### src/rtl/aes_iter_ctrl_if.sv
// Plaintext/key request and ciphertext response handshake for aes_iter_ctrl.
interface aes_iter_ctrl_if;
  logic         in_valid;
  logic         in_ready;
  logic [0:127] pt_in;
  logic [0:127] key_in;
  logic [0:127] ct_out;
  logic         out_valid;
  logic         out_ready;

  modport master (
    output in_valid, pt_in, key_in, out_ready,
    input  in_ready, ct_out, out_valid
  );

  modport slave (
    input  in_valid, pt_in, key_in, out_ready,
    output in_ready, ct_out, out_valid
  );
endinterface

### src/rtl/aes_iter_ctrl.sv
// Iterative AES-128 sequencer: feeds a combinational single-round datapath
// one round per clock and holds the ciphertext until the consumer takes it.
module aes_iter_ctrl #(
  parameter int unsigned NR = 10,
  parameter int unsigned RW = 5
) (
  input  logic          clk,
  input  logic          rst,
  aes_iter_ctrl_if.slave io,
  output logic          busy,
  output logic [0:127]  dp_state,
  output logic [0:RW-1] dp_round,
  output logic [0:127]  dp_key,
  input  logic [0:127]  dp_out,
  input  logic [0:127]  dp_key_out
);

  typedef enum logic [1:0] {IDLE, RUN, DONE} fsm_t;

  fsm_t          fsm, fsm_nx;
  logic [0:127]  state_r, state_nx;
  logic [0:127]  key_r, key_nx;
  logic [0:RW-1] rcnt, rcnt_nx;

  always_ff @(posedge clk) begin
    if (rst) begin
      fsm     <= IDLE;
      state_r <= '0;
      key_r   <= '0;
      rcnt    <= '0;
    end else begin
      fsm     <= fsm_nx;
      state_r <= state_nx;
      key_r   <= key_nx;
      rcnt    <= rcnt_nx;
    end
  end

  always_comb begin
    fsm_nx   = fsm;
    state_nx = state_r;
    key_nx   = key_r;
    rcnt_nx  = rcnt;
    case (fsm)
      IDLE: begin
        if (io.in_valid && io.in_ready) begin
          state_nx = io.pt_in;
          key_nx   = io.key_in;
          rcnt_nx  = '0;
          fsm_nx   = RUN;
        end
      end
      RUN: begin
        state_nx = dp_out;
        // Round 0 is the bare AddRoundKey; the cipher key itself is round key 0.
        if (rcnt != '0) key_nx = dp_key_out;
        if (rcnt == RW'(NR)) fsm_nx = DONE;
        else                 rcnt_nx = rcnt + RW'(1);
      end
      DONE: begin
        if (io.out_ready) fsm_nx = IDLE;
      end
      default: fsm_nx = IDLE;
    endcase
  end

  assign io.in_ready  = (fsm == IDLE) && !rst;
  assign io.out_valid = (fsm == DONE);
  assign io.ct_out    = (fsm == DONE) ? state_r : '0;
  assign busy         = (fsm == RUN);

  assign dp_state = state_r;
  assign dp_key   = key_r;
  assign dp_round = rcnt;

endmodule

### src/flat_wrapper.sv
// flat-port wrapper written by rule: the top's interface ports become plain ports
module aes_iter_ctrl_flat 
#(
  parameter int unsigned NR = 10,
  parameter int unsigned RW = 5
)
  (clk, rst, busy, dp_state, dp_round, dp_key, dp_out, dp_key_out, io_in_valid, io_pt_in, io_key_in, io_out_ready, io_in_ready, io_ct_out, io_out_valid);
  aes_iter_ctrl_if io_i ();
  input  logic clk;
  input  logic rst;
  output logic busy;
  output logic [0:127] dp_state;
  output logic [0:RW-1] dp_round;
  output logic [0:127] dp_key;
  input  logic [0:127] dp_out;
  input  logic [0:127] dp_key_out;
  input wire logic [$bits(io_i.in_valid)-1:0] io_in_valid;
  input wire logic [$bits(io_i.pt_in)-1:0] io_pt_in;
  input wire logic [$bits(io_i.key_in)-1:0] io_key_in;
  input wire logic [$bits(io_i.out_ready)-1:0] io_out_ready;
  output wire logic [$bits(io_i.in_ready)-1:0] io_in_ready;
  output wire logic [$bits(io_i.ct_out)-1:0] io_ct_out;
  output wire logic [$bits(io_i.out_valid)-1:0] io_out_valid;
  assign io_i.in_valid = io_in_valid;
  assign io_i.pt_in = io_pt_in;
  assign io_i.key_in = io_key_in;
  assign io_i.out_ready = io_out_ready;
  assign io_in_ready = io_i.in_ready;
  assign io_ct_out = io_i.ct_out;
  assign io_out_valid = io_i.out_valid;
  aes_iter_ctrl #(.NR(NR), .RW(RW)) u_core (.clk(clk), .rst(rst), .io(io_i), .busy(busy), .dp_state(dp_state), .dp_round(dp_round), .dp_key(dp_key), .dp_out(dp_out), .dp_key_out(dp_key_out));
endmodule
### config.mk
export PLATFORM = asap7
export DESIGN_NAME = aes_iter_ctrl_flat
export DESIGN_NICKNAME = d
export VERILOG_FILES = /design/src/rtl/aes_iter_ctrl_if.sv /design/src/rtl/aes_iter_ctrl.sv /design/src/flat_wrapper.sv
export SDC_FILE = /design/constraint.sdc
export NUM_CORES = 1
export LEC_CHECK = 0
export ABC_AREA = 1
export BUFFER_PORTS_ARGS = -buffer_cell BUFx4_ASAP7_75t_R
export CAP_MARGIN = 10
export CORE_AREA = 0.8 0.8 30.7 30.9
export CORNER = TC
export CTS_CLUSTER_SIZE = 14
export DETAILED_ROUTE_END_ITERATION = 8
export DIE_AREA = 0 0 31.5 31.7
export GPL_TIMING_DRIVEN = 0
export HOLD_SLACK_MARGIN = 6.0
export SLEW_MARGIN = 25
export SYNTH_ARGS = -nofsm -noshare
export SYNTH_HDL_FRONTEND = slang
export SYNTH_SLANG_ARGS = --single-unit
### constraint.sdc
# times in ps, capacitances in fF
create_clock -name clk -period 270 [get_ports clk]
set_input_delay 13.5 -clock clk [delete_from_list [all_inputs] [get_ports clk]]
set_output_delay 13.5 -clock clk [all_outputs]
set_load 10 [all_outputs]
# After elaboration in Yosys (flattened, before gate mapping)
# Index checks and enable logic that the tools add are counted.
totals:
  out_inout_bits: 392
  inputBits: 516
  reg_bits: 263
  wordCells: 36
op_classes:
  n_mux: 13
  addsub: 1
  n_eq_ne: 8
  n_reduce_logical: 10
op_table:
  columns: ["cell", "count"]
  rows:
  - ["128-bit 2-to-1 mux", 4]
  - ["128-bit case mux with 2 select lines", 2]
  - ["5-bit 2-to-1 mux", 2]
  - ["5-bit case mux with 2 select lines", 1]
  - ["3-bit AND reduction", 3]
  - ["2-bit 2-to-1 mux", 3]
  - ["2-bit by 1-bit != test with 1-bit output, second input constant", 3]
  - ["2-bit case mux with 3 select lines", 1]
  - ["5-bit by 1-bit adder with 5-bit output, second input constant", 1]
  - ["5-bit by 4-bit equality test with 1-bit output, second input constant", 1]
  - ["5-bit nonzero test", 1]
  - ["2-bit != test, second input constant", 2]
  - ["2-bit by 1-bit equality test with 1-bit output, second input constant", 1]
  - ["2-bit equality test, second input constant", 1]
  - ["1-bit logical AND", 2]
  - ["2-bit zero test", 1]
  - ["2-bit AND reduction", 1]
  - ["2-bit nonzero test", 1]
  - ["1-bit zero test", 1]

# Logic depth before layout (Yosys ltp)
# Gate-level depths: netlist (run 1).
logic_depth:
  depth_word: 5
  ltp_mapped: 9
  ltp_nobuf: 7

# Least setup slack after synthesis (run 1)
# Ideal clock, no wire load.
synth_timing:
  path_type: "reg2reg"
  startpoint: "register u_core.rcnt, in the netlist u_core.dp_round[1]"
  endpoint: "register u_core.key_r, in the netlist u_core.dp_key[38]"
  arrival_ps: 258.2
  synth_period_minus_slack_ps: 279.7
  setup_ps: 21.5
  n_path_buf: 2
  slack_ps: -9.7
  path_stages_with_launch: 8
  t_required_ps: 248.5
  path_cell_list: "DFFHQNx1 INVx2 NOR2x1 NAND2x1 BUFx3 BUFx3 NAND3x1 AOI21x1"
synth_via:
  elab_chain_len: 3
synth_lines:
  columns: ["element", "line_no", "source"]
  rows:
  - ["start, declared", "aes_iter_ctrl.sv:23", "logic [0:RW-1] rcnt, rcnt_nx;"]
  - ["start signal, assigned", "aes_iter_ctrl.sv:35", "rcnt <= rcnt_nx;"]
  - ["5-bit nonzero test", "aes_iter_ctrl.sv:56", "if (rcnt != '0) key_nx = dp_key_out;"]
  - ["2-bit by 1-bit != test with 1-bit output (no source line)", null, null]
  - ["3-bit AND reduction (no source line)", null, null]
  - ["end signal, assigned", "aes_iter_ctrl.sv:34", "key_r <= key_nx;"]
  - ["end, declared", "aes_iter_ctrl.sv:22", "logic [0:127] key_r, key_nx;"]
# No other way between the ends.
# A chain may end at the register's enable or synchronous reset.

# Final worst setup path (run 1)
layout_timing:
  startpoint: "register u_core.fsm[0]"
  endpoint: "output io_ct_out[78]"
layout_via:
  elab_chain_len: 2
layout_lines:
  columns: ["element", "line_no", "source"]
  rows:
  - ["start, declared", "aes_iter_ctrl.sv:20", "fsm_t fsm, fsm_nx;"]
  - ["start signal, assigned", "aes_iter_ctrl.sv:32", "fsm <= fsm_nx;"]
  - ["2-bit equality test", "aes_iter_ctrl.sv:69", "assign io.ct_out = (fsm == DONE) ? state_r : '0;"]
  - ["128-bit 2-to-1 mux", "aes_iter_ctrl.sv:69", null]
  - ["end, declared", "flat_wrapper.sv:22", "output wire logic [$bits(io_i.ct_out)-1:0] io_ct_out;"]
# No other way between the ends.

==> impl_results.md, run 1 <==
- Fraction of layout instances using a drive strength above 1: 0.5447
- Crit Path Category: flop to primary output
- Net Count, Synth: 2844
- Setup WS post-layout: -44.97 ps
- Ranking of synthesized cells by area: DFFHQNx1 30%, OAI21x1 12%, NOR2x1 8.9%, AO21x1 8.7%, AND3x1 8.6%
- NetSw: 1682 uW
- Min-Delay Path Class: primary input to flop
- Routed M3 length: 5.615 mm
- Switching Fraction: 0.3717
- Mean Syn Cell Area: 0.1117 um^2
- Fin Clk Skew: 7.833 ps
- Count of final setup violators: 391
- Grt ovf: 0
- Outcome: finished, violations left
- Critical Path End Type: primary output
- Die Ht: 31.70 um
- Slew HR: 0.7306
- TritonCTS clock tree: done
- Slowest stage delay, CP: 67 ps
- Max cap viols: 0
- Worst-path fanout max: 5
- Final Hold Viols: 0
- Post-synth cell types: 22
- Clock transition at the registers of the reported paths: 14 ps
- Failing checks: setup timing
- Seq cells post-synth: 263
- Initial Utilization: 0.2905
- Num Clock Sinks: 263
- Starting DRT DRC Count: 452
- Worst slew pin tran: 86.20 ps
- Yosys top cell by area: DFFHQNx1
- Synth top area share: 0.2950
- DP HPWL: 8.959 mm
- Wire length on M2: 4.387 mm
- CTS max path bufs: 3
- Total track usage: 0.1310
- Clock Power Share: 0.222
- Period Utilization, post-route: 1.167
- Gate power share: 0.479
- Root buffer cell: BUFx8
- CP Launch Type: flop
- Ant. Diodes: 0
- Worst path arrival time: 301 ps
- Die area: 998.6 um^2
- P&R area growth vs syn: 89.90%
- Slowest CP cell: DFFHQNx2
- Vias in the first global route: 25860
- CP Data Required Time: 257 ps
- Routed wire length: 12.66 mm
- Hold WS: 7.241 ps
- Core area: 895.0 um^2
- Leading cell type in the layout, fill and taps excluded: BUFx2
- Yosys warns: 1
- CP most frequent cell: BUFx6f
- Post-DRT Antenna Nets: 0
- M4 WL: 1.881 mm
- LEAKAGE: 0.5239 uW
- Sequential Power Share: 0.299
- Skew-Pair Late Insertion Delay: 91 ps
- CP cell instances: BUFx6f > BUFx6f > BUFx12f > BUFx12f > AND3x1 > BUFx6f
- I/O pins: 908
- Minimum clock period: 315.0 ps
- Via/cell ratio: 6.506
- Power Dens Cells: 9168 mW/mm^2
- Num CTS Buffers: 22
- # fillers: 4094
- DR WL/cell: 2.603 um
- Internal power: 2843 uW
- IO buf count: 907
- FMAX: 3.175 GHz
- Total power: 4526 uW
- Vias: 31630
- Row count: 111
- Slew Viols, Final: 0
- Drt pass-1 iters: 4
- H-tree levels: 1
- Nets@finish: 5100
- Maximum vdd drop: 5.614 mV
- Routability cong.: 0.6583
- Cells after Synth: 2328
- First-pass GRT wire length: 15.95 mm
- Post-Syn Area: 260.0 um^2
- Sequential share of the synthesized area: 0.2950
- Most frequent cells in the layout: 1337 x BUFx2, 782 x BUFx4, 391 x INVx1
- DRC Markers: 0
- RSZ-0062 raised after global routing: yes
- Die width: 31.50 um
- Largest net degree at the start of global routing: 15
## repair_timing
item	in CTS	in global routing
gates resized for setup	365	350
setup endpoints to repair	390	393
pin swaps	9	45
gates cloned	9	41
setup buffers	6	23
endpoints found under the hold margin	263	223
hold buffers	712	536
## path summary, 6_finish.rpt
check	from	endpoint	slack, ps	depth (start not counted)
worst max-delay path	u_core.fsm[0]	io_ct_out[78]	-45	6
worst min-delay path	io_key_in[51]	u_core.dp_key[76]	7	7
worst max register to register	u_core.fsm[0]	u_core.dp_key[113]	-42	10
worst min register to register	u_core.dp_key[36]	u_core.dp_key[36]	63	3
## logic make-up (layout without fill, tap and decap cells)
family	count (synthesis)	in the layout	share of synthesized area
DFF	263	263	0.2950
and+or+nand+nor	800	800	0.3078
buffers and inverters	610	2866	0.1319
AOI/OAI and AO/OA	655	655	0.2653
## routing by layer
metal / vias up / global-route usage / part of all wire
M1: 11940 / - / -
M2: 16390 / 0.2837 / 0.35
M3: 2723 / 0.2365 / 0.44
M4: 582 / 0.07274 / 0.15
M5: 4 / 0.05401 / 0.061
M6: 0 / 0 / 0
M7: - / 0 / 0
## state kept, by name, indices dropped and copies added, names as in the netlist
register and cells:
u_core.fsm 2, u_core.dp_key 128, u_core.dp_state 128, u_core.dp_round 5
## power groups by stage
stage	logic (uW)	registers [uW]	clock network [uW]
2_1_floorplan	1140	1380	0
3_3_place_gp	1660	1380	0
3_5_place_dp	1660	1380	0
4_1_cts	1870	1350	1020
5_1_grt	2230	1350	1050
6_report	2170	1350	1010
## per-stage QoR
stage	setup TNS (ps)	std cells	instance area (um^2)	setup slack, ps	utilization
6_report	-12687	4862	493.7	-44.97	0.5516
5_1_grt	-16247	4862	493.7	-54.80	0.5516
4_1_cts	-10873	4264	432.3	-55.98	0.4830
3_5_place_dp	-7637	3513	360.7	-44.73	0.4030
3_3_place_gp	-7895	3513	360.7	-45.62	0.4030
2_1_floorplan	0	2328	260.0	0.6579	-
## critical path: cells and delay by family, from the launching register on
kind | cells | cell delay, ps
flops | 1 | 67
buf+inv | 5 | 109
simple gates | 1 | 28
## cells in the mapped netlist
cell type and n:
DFFHQNx1 263, NAND3x1 134, AOI21x1 136, BUFx4 1, BUFx4f 5, BUFx3 72, NOR3x1 1, INVx3 1
AO31x2 1, INVx1 392, AND3x1 256, OAI21x1 259, NOR2x2 1, NOR2x1 263, AO21x1 259, INVx2 3
OR3x1 2, NAND2x1 137, BUFx2 136, NAND2x2 2, AND4x1 1, AND2x2 3
## cell type report
| class | instances | area [um^2] | share of cell area |
|---|---|---|---|
| repair buffers | 2232 | 203.6 | 0.4125 |
| multi-input cells | 1455 | 150.4 | 0.3046 |
| flip-flops and latches | 263 | 76.71 | 0.1554 |
| plain buffers | 214 | 30.14 | 0.06105 |
| inverters | 396 | 17.57 | 0.03559 |
| well taps | 278 | 8.106 | 0.01642 |
| clock buffers | 24 | 7.144 | 0.01447 |
Note: power is estimated with default switching activity, not from simulation.
==> run 2: changes to the inputs <==
--- a/config.mk
+++ b/config.mk
@@ -5,16 +5,16 @@
 export SDC_FILE = /design/constraint.sdc
 export NUM_CORES = 1
 export LEC_CHECK = 0
-export ABC_AREA = 1
 export BUFFER_PORTS_ARGS = -buffer_cell BUFx4_ASAP7_75t_R
 export CAP_MARGIN = 10
-export CORE_AREA = 0.8 0.8 30.7 30.9
+export CORE_AREA = 0.8 0.8 30 30.2
 export CORNER = TC
 export CTS_CLUSTER_SIZE = 14
 export DETAILED_ROUTE_END_ITERATION = 8
-export DIE_AREA = 0 0 31.5 31.7
+export DIE_AREA = 0 0 30.8 31
 export GPL_TIMING_DRIVEN = 0
 export HOLD_SLACK_MARGIN = 6.0
+export REMOVE_ABC_BUFFERS = 1
 export SLEW_MARGIN = 25
 export SYNTH_ARGS = -nofsm -noshare
 export SYNTH_HDL_FRONTEND = slang
==> run 2 against run 1 <==
The run ends with hold timing, setup timing unresolved. Core utilization decreased by 1.6 points. Synthesized area decreased by 6.4%. First-iteration DRC count increased by 43%. Clock power about the same. Wire length decreased by 4.4%.
==> impl_results.md, run 2 <==
- Maximum vdd drop: 5.185 mV
- Minimum clock period: 417.4 ps
- GR Util M4: 0.05832
- LEAKAGE: 0.5118 uW
- Multi-input logic area: 131.4 um^2
- Outcome: finished, violations left
- Fraction of layout instances using a drive strength above 1: 0.5662
- CP Data Required Time: 352 ps
- Worst slew pin tran: 215.1 ps
- Yosys warns: 1
- Synth top area share: 0.3150
- Post-route cell area: 455.4 um^2
- Post-synth cell types: 25
- Starting DRT DRC Count: 647
- Adder-cell share of the synthesized area: 0
- Simple-Gate Fraction of Synth Area: 0.2094
- Drt pass-1 iters: 6
- Post-synthesis compound-gate area fraction: 0.3142
- Clock transition at the registers of the reported paths: 14 ps
- DP HPWL: 7.592 mm
- Via/cell ratio: 7.335
- Total track usage: 0.1376
- Grt ovf: 0
- DR WL/cell: 2.936 um
- Cells after Synth: 2110
- Top-count cell post-synth: INVx1
- Routing usage on M2: 0.3032
- Post-Syn Area: 243.4 um^2
- P&R area growth vs syn: 87.05%
- CP Launch Type: flop
- Hold WS: -46.70 ps
- Max cap viols: 0
- Row count: 108
- Die area: 954.8 um^2
- Post-DP Area: 344.1 um^2
- Failing checks: hold timing, setup timing
- Crit Path Category: flop to flop
- Initial Utilization: 0.2863
- FMAX: 2.396 GHz
- Setup WS post-layout: -147.4 ps
- IO buf count: 907
- Vias: 30230
- Period Utilization, post-route: 1.546
- Yosys top cell by area: DFFHQNx1
- Min-Delay Path Class: primary input to flop
- Slew Viols, Final: 0
- Worst-path fanout max: 8
- Routability cong.: 0.6152
- Core area: 850.3 um^2
- Ant. Diodes: 0
- Seq cells post-synth: 263
- Busiest grt layer: M2
- # fillers: 3727
- Leading cell type in the layout, fill and taps excluded: BUFx2
- Largest net degree at the start of global routing: 80
- Register Area: 76.75 um^2
- Register-to-Register Path Depth: 15
- Root buffer cell: BUFx8
- FFs w/ async S/R, synth: 0
- Vias in the first global route: 26730
- Worst path arrival time: 499 ps
- CTS max path bufs: 3
- RSZ-0062 raised after global routing: yes
- Skew-Pair Late Insertion Delay: 92 ps
- Routed wire length: 12.10 mm
- Fin Clk Skew: 6.570 ps
- Count of final setup violators: 393
- First-pass GRT wire length: 16.48 mm
- Fin Setup TNS: -41683 ps
- Num CTS Buffers: 22
- Critical Path End Type: flop
- I/O pins: 908
- Post-synth top cells: 392 x INVx1, 263 x DFFHQNx1, 260 x AO21x1
- Nets@finish: 4359
- Power Dens Cells: 9724 mW/mm^2
- DRC Markers: 0
- Die width: 30.80 um
- Slew HR: 0.3279
- Xor/xnor share of the synthesized area: 0.0006588
- Post-DRT Antenna Nets: 0
- Main synth FF type: DFFHQNx1
- Hold depth: 2
- M3 Usage GRT: 0.2725
- Sequential share of the synthesized area: 0.3150
- Most frequent cells in the layout: 805 x BUFx2, 798 x BUFx4, 391 x INVx1
- Flop2flop setup slack: -147 ps
- Main combinational cell family by area after synthesis: compound AO/OA/AOI/OAI gates
- TritonCTS clock tree: done
- Final Hold Viols: 30
- Num Clock Sinks: 263
- H-tree levels: 1
- Die Ht: 31 um
- Mean Syn Cell Area: 0.1154 um^2
- Ranking of synthesized cells by area: DFFHQNx1 32%, AO21x1 9.3%, AND3x1 9.2%, AOI211x1 9.2%, INVx1 7.0%
[run 2: cell count changes in the layout (fill, tap and decap cells not counted), moves of 130 or more]
cell / before / now
BUFx2: 1337 / 805
NOR2x1: 260 / 0
NAND2x1: 136 / 3
OA211x2: 0 / 133
AOI21x1: 136 / 4
NAND3x1: 134 / 2
OR3x1: 2 / 132
[run 2: area by class of cell]
cell class | count | area share
clock buffer | 31 | 0.01681
inverter | 395 | 0.03999
multi-input combinational | 1193 | 0.2885
sequential | 263 | 0.1685
tap | 271 | 0.01735
timing repair buffer | 1966 | 0.4683
timing repair inverter | 2 | 0.0005123
[run 2: cell families after synthesis]
| logic type | count (synthesis) |
|---|---|
| AO/OA/AOI/OAI | 657 |
| buffers and inverters | 654 |
| AND/OR/NAND/NOR | 535 |
| flip-flops | 263 |
| XOR/XNOR | 1 |
[run 2: final timing paths]
path	end	from
setup / recovery	u_core.dp_key[44]	u_core.fsm[1]
hold / removal	u_core.dp_key[46]	rst
setup reg to reg	u_core.dp_key[44]	u_core.fsm[1]
hold reg to reg	u_core.dp_key[71]	u_core.dp_key[71]
[run 2: critical path, cell delays in order, from the launching register on]
cell	delay, ps
DFFHQNx3	68
BUFx12f	21
BUFx16f	19
CKINVDCx20	11
BUFx24	26
OR4x1	42
BUFx6f	24
BUFx12f	18
BUFx12f	17
BUFx12f	17
NAND3x2	17
BUFx16f	24
BUFx12f	17
BUFx12f	19
BUFx12f	20
AOI211x1	19
[run 2: routing by layer]
layer,share of wire,wire length (um),up-vias
M1,-,-,10850
M5,0.045,548,2
M6,0,0,2
M7,0,0,-
M4,0.14,1735,532
M3,0.47,5747,2985
M2,0.34,4069,15860
[run 2: stage by stage]
step,power (uW),cells,setup slack (ps),utilization,hold WS [ps]
after floorplan,2491,1851,-3211,-,8.209
after global placement,3000,3029,-4768,0.3788,50.04
after detailed placement,3025,3116,-362.7,0.4047,49.83
after CTS,4330,3942,-138.0,0.5087,-54.06
after global routing,4523,4121,-155.4,0.5355,-50.73
final,4428,4121,-147.4,0.5355,-46.70
[run 2: what timing repair did]
| action | 4_1_cts | 5_1_grt |
|---|---|---|
| setup endpoints to repair | 393 | 394 |
| setup buffers | 85 | 29 |
| resized for setup | 411 | 92 |
| gates cloned | 57 | 19 |
| endpoints found under the hold margin | 260 | 167 |
| pin swaps | 91 | 17 |
| hold buffers | 658 | 140 |
[run 2: where the power goes]
group          leakage [uW]  switching [uW]  internal (uW)  total (uW)
Clock                0.0117             461            584        1040
Combinational         0.440            1030            976        2000
Sequential           0.0598            58.8           1320        1380
==> run 3: changes to the inputs <==
--- a/config.mk
+++ b/config.mk
@@ -7,11 +7,11 @@
 export LEC_CHECK = 0
 export BUFFER_PORTS_ARGS = -buffer_cell BUFx4_ASAP7_75t_R
 export CAP_MARGIN = 10
-export CORE_AREA = 0.8 0.8 30 30.2
+export CORE_AREA = 1 1 30.2 30.4
 export CORNER = TC
 export CTS_CLUSTER_SIZE = 14
 export DETAILED_ROUTE_END_ITERATION = 8
-export DIE_AREA = 0 0 30.8 31
+export DIE_AREA = 0 0 31.2 31.4
 export GPL_TIMING_DRIVEN = 0
 export HOLD_SLACK_MARGIN = 6.0
 export REMOVE_ABC_BUFFERS = 1
==> run 3 against run 2 <==
The run still ends with hold timing, setup timing unresolved. Clock power about the same. Clock skew increased by 4.4 ps. Final area increased by 2.7%. Hold slack improved by 23 ps. Flip-flop and latch count unchanged. Core utilization increased by 1.4 points. Clock-buffer cell count decreased by 7. Combinational power increased by 5%. Non-clock buffer count increased by 72. Via count increased by 2.1%. Critical path depth decreased by 4. Sequential share of layout area decreased by 0.44 points.
==> impl_results.md, run 3 (synthesis gave the netlist of run 2 again) <==
- Worst path arrival time: 423 ps
- Die width: 31.20 um
- FMAX: 2.840 GHz
- Crit Path Category: flop to flop
- DP HPWL: 7.875 mm
- Largest net degree at the start of global routing: 71
- Hold path start: rst
- Starting DRT DRC Count: 632
- CP Launch Type: flop
- First-pass GRT wire length: 16.99 mm
- Root buffer cell: BUFx8
- Routability cong.: 0.6187
- Count of final setup violators: 390
- Slowest CP cell: DFFHQNx3
- Via/cell ratio: 7.361
- Fraction of layout instances using a drive strength above 1: 0.5707
- IO buf count: 907
- Skew-Pair Late Insertion Delay: 95 ps
- Row count: 108
- Max cap viols: 0
- DRC Markers: 0
- Setup WS post-layout: -82.17 ps
- Initial Utilization: 0.2863
- Register-to-Register Path Depth: 11
- Reg2Reg Capture Point: u_core.dp_key[28]
- Ant. Diodes: 0
- CP cell instances: BUFx6f > BUFx16f > OR4x2 > BUFx6f > BUFx12f > BUFx12f > BUFx12f > BUFx12f > BUFx6f > AND5x1 > AOI211x1
- Multi-input logic area: 130.2 um^2
- Hold WS: -24.20 ps
- Slew Viols, Final: 0
- DR WL/cell: 3.049 um
- M4 WL: 2.039 mm
- Minimum clock period: 352.2 ps
- Most frequent cells in the layout: 798 x BUFx2, 787 x BUFx4, 391 x INVx1
- Worst slew pin tran: 137.2 ps
- RSZ-0062 raised after global routing: yes
- Vias: 30850
- Total power: 4504 uW
- Vias in the first global route: 27250
- Worst r2r src: u_core.fsm[0]
- Nets@finish: 4436
- # fillers: 3688
- Total track usage: 0.1398
- CTS max path bufs: 3
- Slowest stage delay, CP: 74 ps
- Failing checks: hold timing, setup timing
- Num Clock Sinks: 263
- H-tree levels: 1
- Critical Path End Type: flop
- CP Data Required Time: 341 ps
- Worst-path fanout max: 6
- Num CTS Buffers: 22
- Min-Delay Path Class: primary input to flop
- Wire length on M2: 4.059 mm
- Maximum vdd drop: 4.555 mV
- Slew HR: 0.5711
- TritonCTS clock tree: done
- Register Area: 76.75 um^2
- Drt pass-1 iters: 5
- Final Util: 0.5498
- Flop2flop setup slack: -82 ps
- Routing usage on M2: 0.2931
- Leading cell type in the layout, fill and taps excluded: BUFx2
- Routed M3 length: 5.937 mm
- Grt ovf: 0
- Hold Crit Endpoint: u_core.dp_key[95]
- Core area: 850.3 um^2
- Period Utilization, post-route: 1.304
- GR Util M4: 0.06765
- Outcome: finished, violations left
- Fin Clk Skew: 10.94 ps
- Final Hold Viols: 44
- Die area: 979.7 um^2
- I/O pins: 908
- Clock transition at the registers of the reported paths: 13 ps
- LEAKAGE: 0.5310 uW
- Post-DRT Antenna Nets: 0
- CP most frequent cell: BUFx12f
- P&R area growth vs syn: 92.03%
- Busiest grt layer: M2
- Post-route cell area: 467.5 um^2
- Routed wire length: 12.78 mm
- Die Ht: 31.40 um
- Post-DP Area: 344.5 um^2
- Power Dens Cells: 9634 mW/mm^2
- M3 Usage GRT: 0.2774
- Hold depth: 3
-- run 3: cell count changes in the layout (fill, tap and decap cells not counted), sizes merged --
cell | previous run | this run
BUF | 1997 | 2062
INV | 395 | 400
CKINVDC | 2 | 1
AO21 | 260 | 261
-- run 3: per-layer routing --
metal / share of wire / up-vias
M4: 0.16 / 564
M2: 0.32 / 16200
M3: 0.46 / 3083
M7: 0.00031 / -
M5: 0.057 / 6
M1: - / 11000
M6: 0.00047 / 2
-- run 3: stage by stage --
step	instances	TNS (ps)	setup WS (ps)
2_1_floorplan	1851	-1118660	-3211
4_1_cts	3962	-23036	-77.50
3_3_place_gp	3029	-1644710	-4729
5_1_grt	4191	-25777	-88.76
3_5_place_dp	3116	-56142	-244.8
6_report	4191	-22967	-82.17
-- run 3: area by class of cell --
cell class | instances | area share
clock buffer | 24 | 0.01528
inverter | 395 | 0.03842
multi-input combinational | 1194 | 0.2785
sequential | 263 | 0.1642
tap | 271 | 0.01690
timing repair buffer | 2038 | 0.4852
timing repair inverter | 6 | 0.001497
-- run 3: power by group --
part           total, uW  internal (uW)  switching [uW]  leakage (uW)
sequential          1380           1320            58.9        0.0598
combinational       2110           1050            1050         0.460
clock               1020            559             460        0.0113
total               4500           2930            1570         0.531
-- run 3: worst max-delay path, delay by kind of cell (launching register included) --
family	cells	cell delay (ps)
AO/OA/AOI/OAI	1	15
buffers and inverters	8	160
flip-flops	1	74
AND/OR/NAND/NOR	2	71
-- run 3: what timing repair did --
action	in CTS	in global routing
hold buffers	662	138
pin swaps	100	110
setup endpoints to repair	392	391
cloned	74	42
hold endpoints to repair	261	185
setup buffers	86	61
-- run 3: how the worst max path moves through the flow --
stage / startpoint / endpoint / slack (ps)
2_1_floorplan: u_core.fsm[1] / u_core.dp_key[0] / -3211
3_3_place_gp: u_core.fsm[1] / u_core.dp_key[0] / -4729
3_5_place_dp: rst / u_core.dp_state[53] / -245
4_1_cts: u_core.fsm[0] / u_core.dp_key[105] / -77
5_1_grt: u_core.fsm[0] / io_ct_out[63] / -89
6_report: u_core.fsm[0] / u_core.dp_key[28] / -82
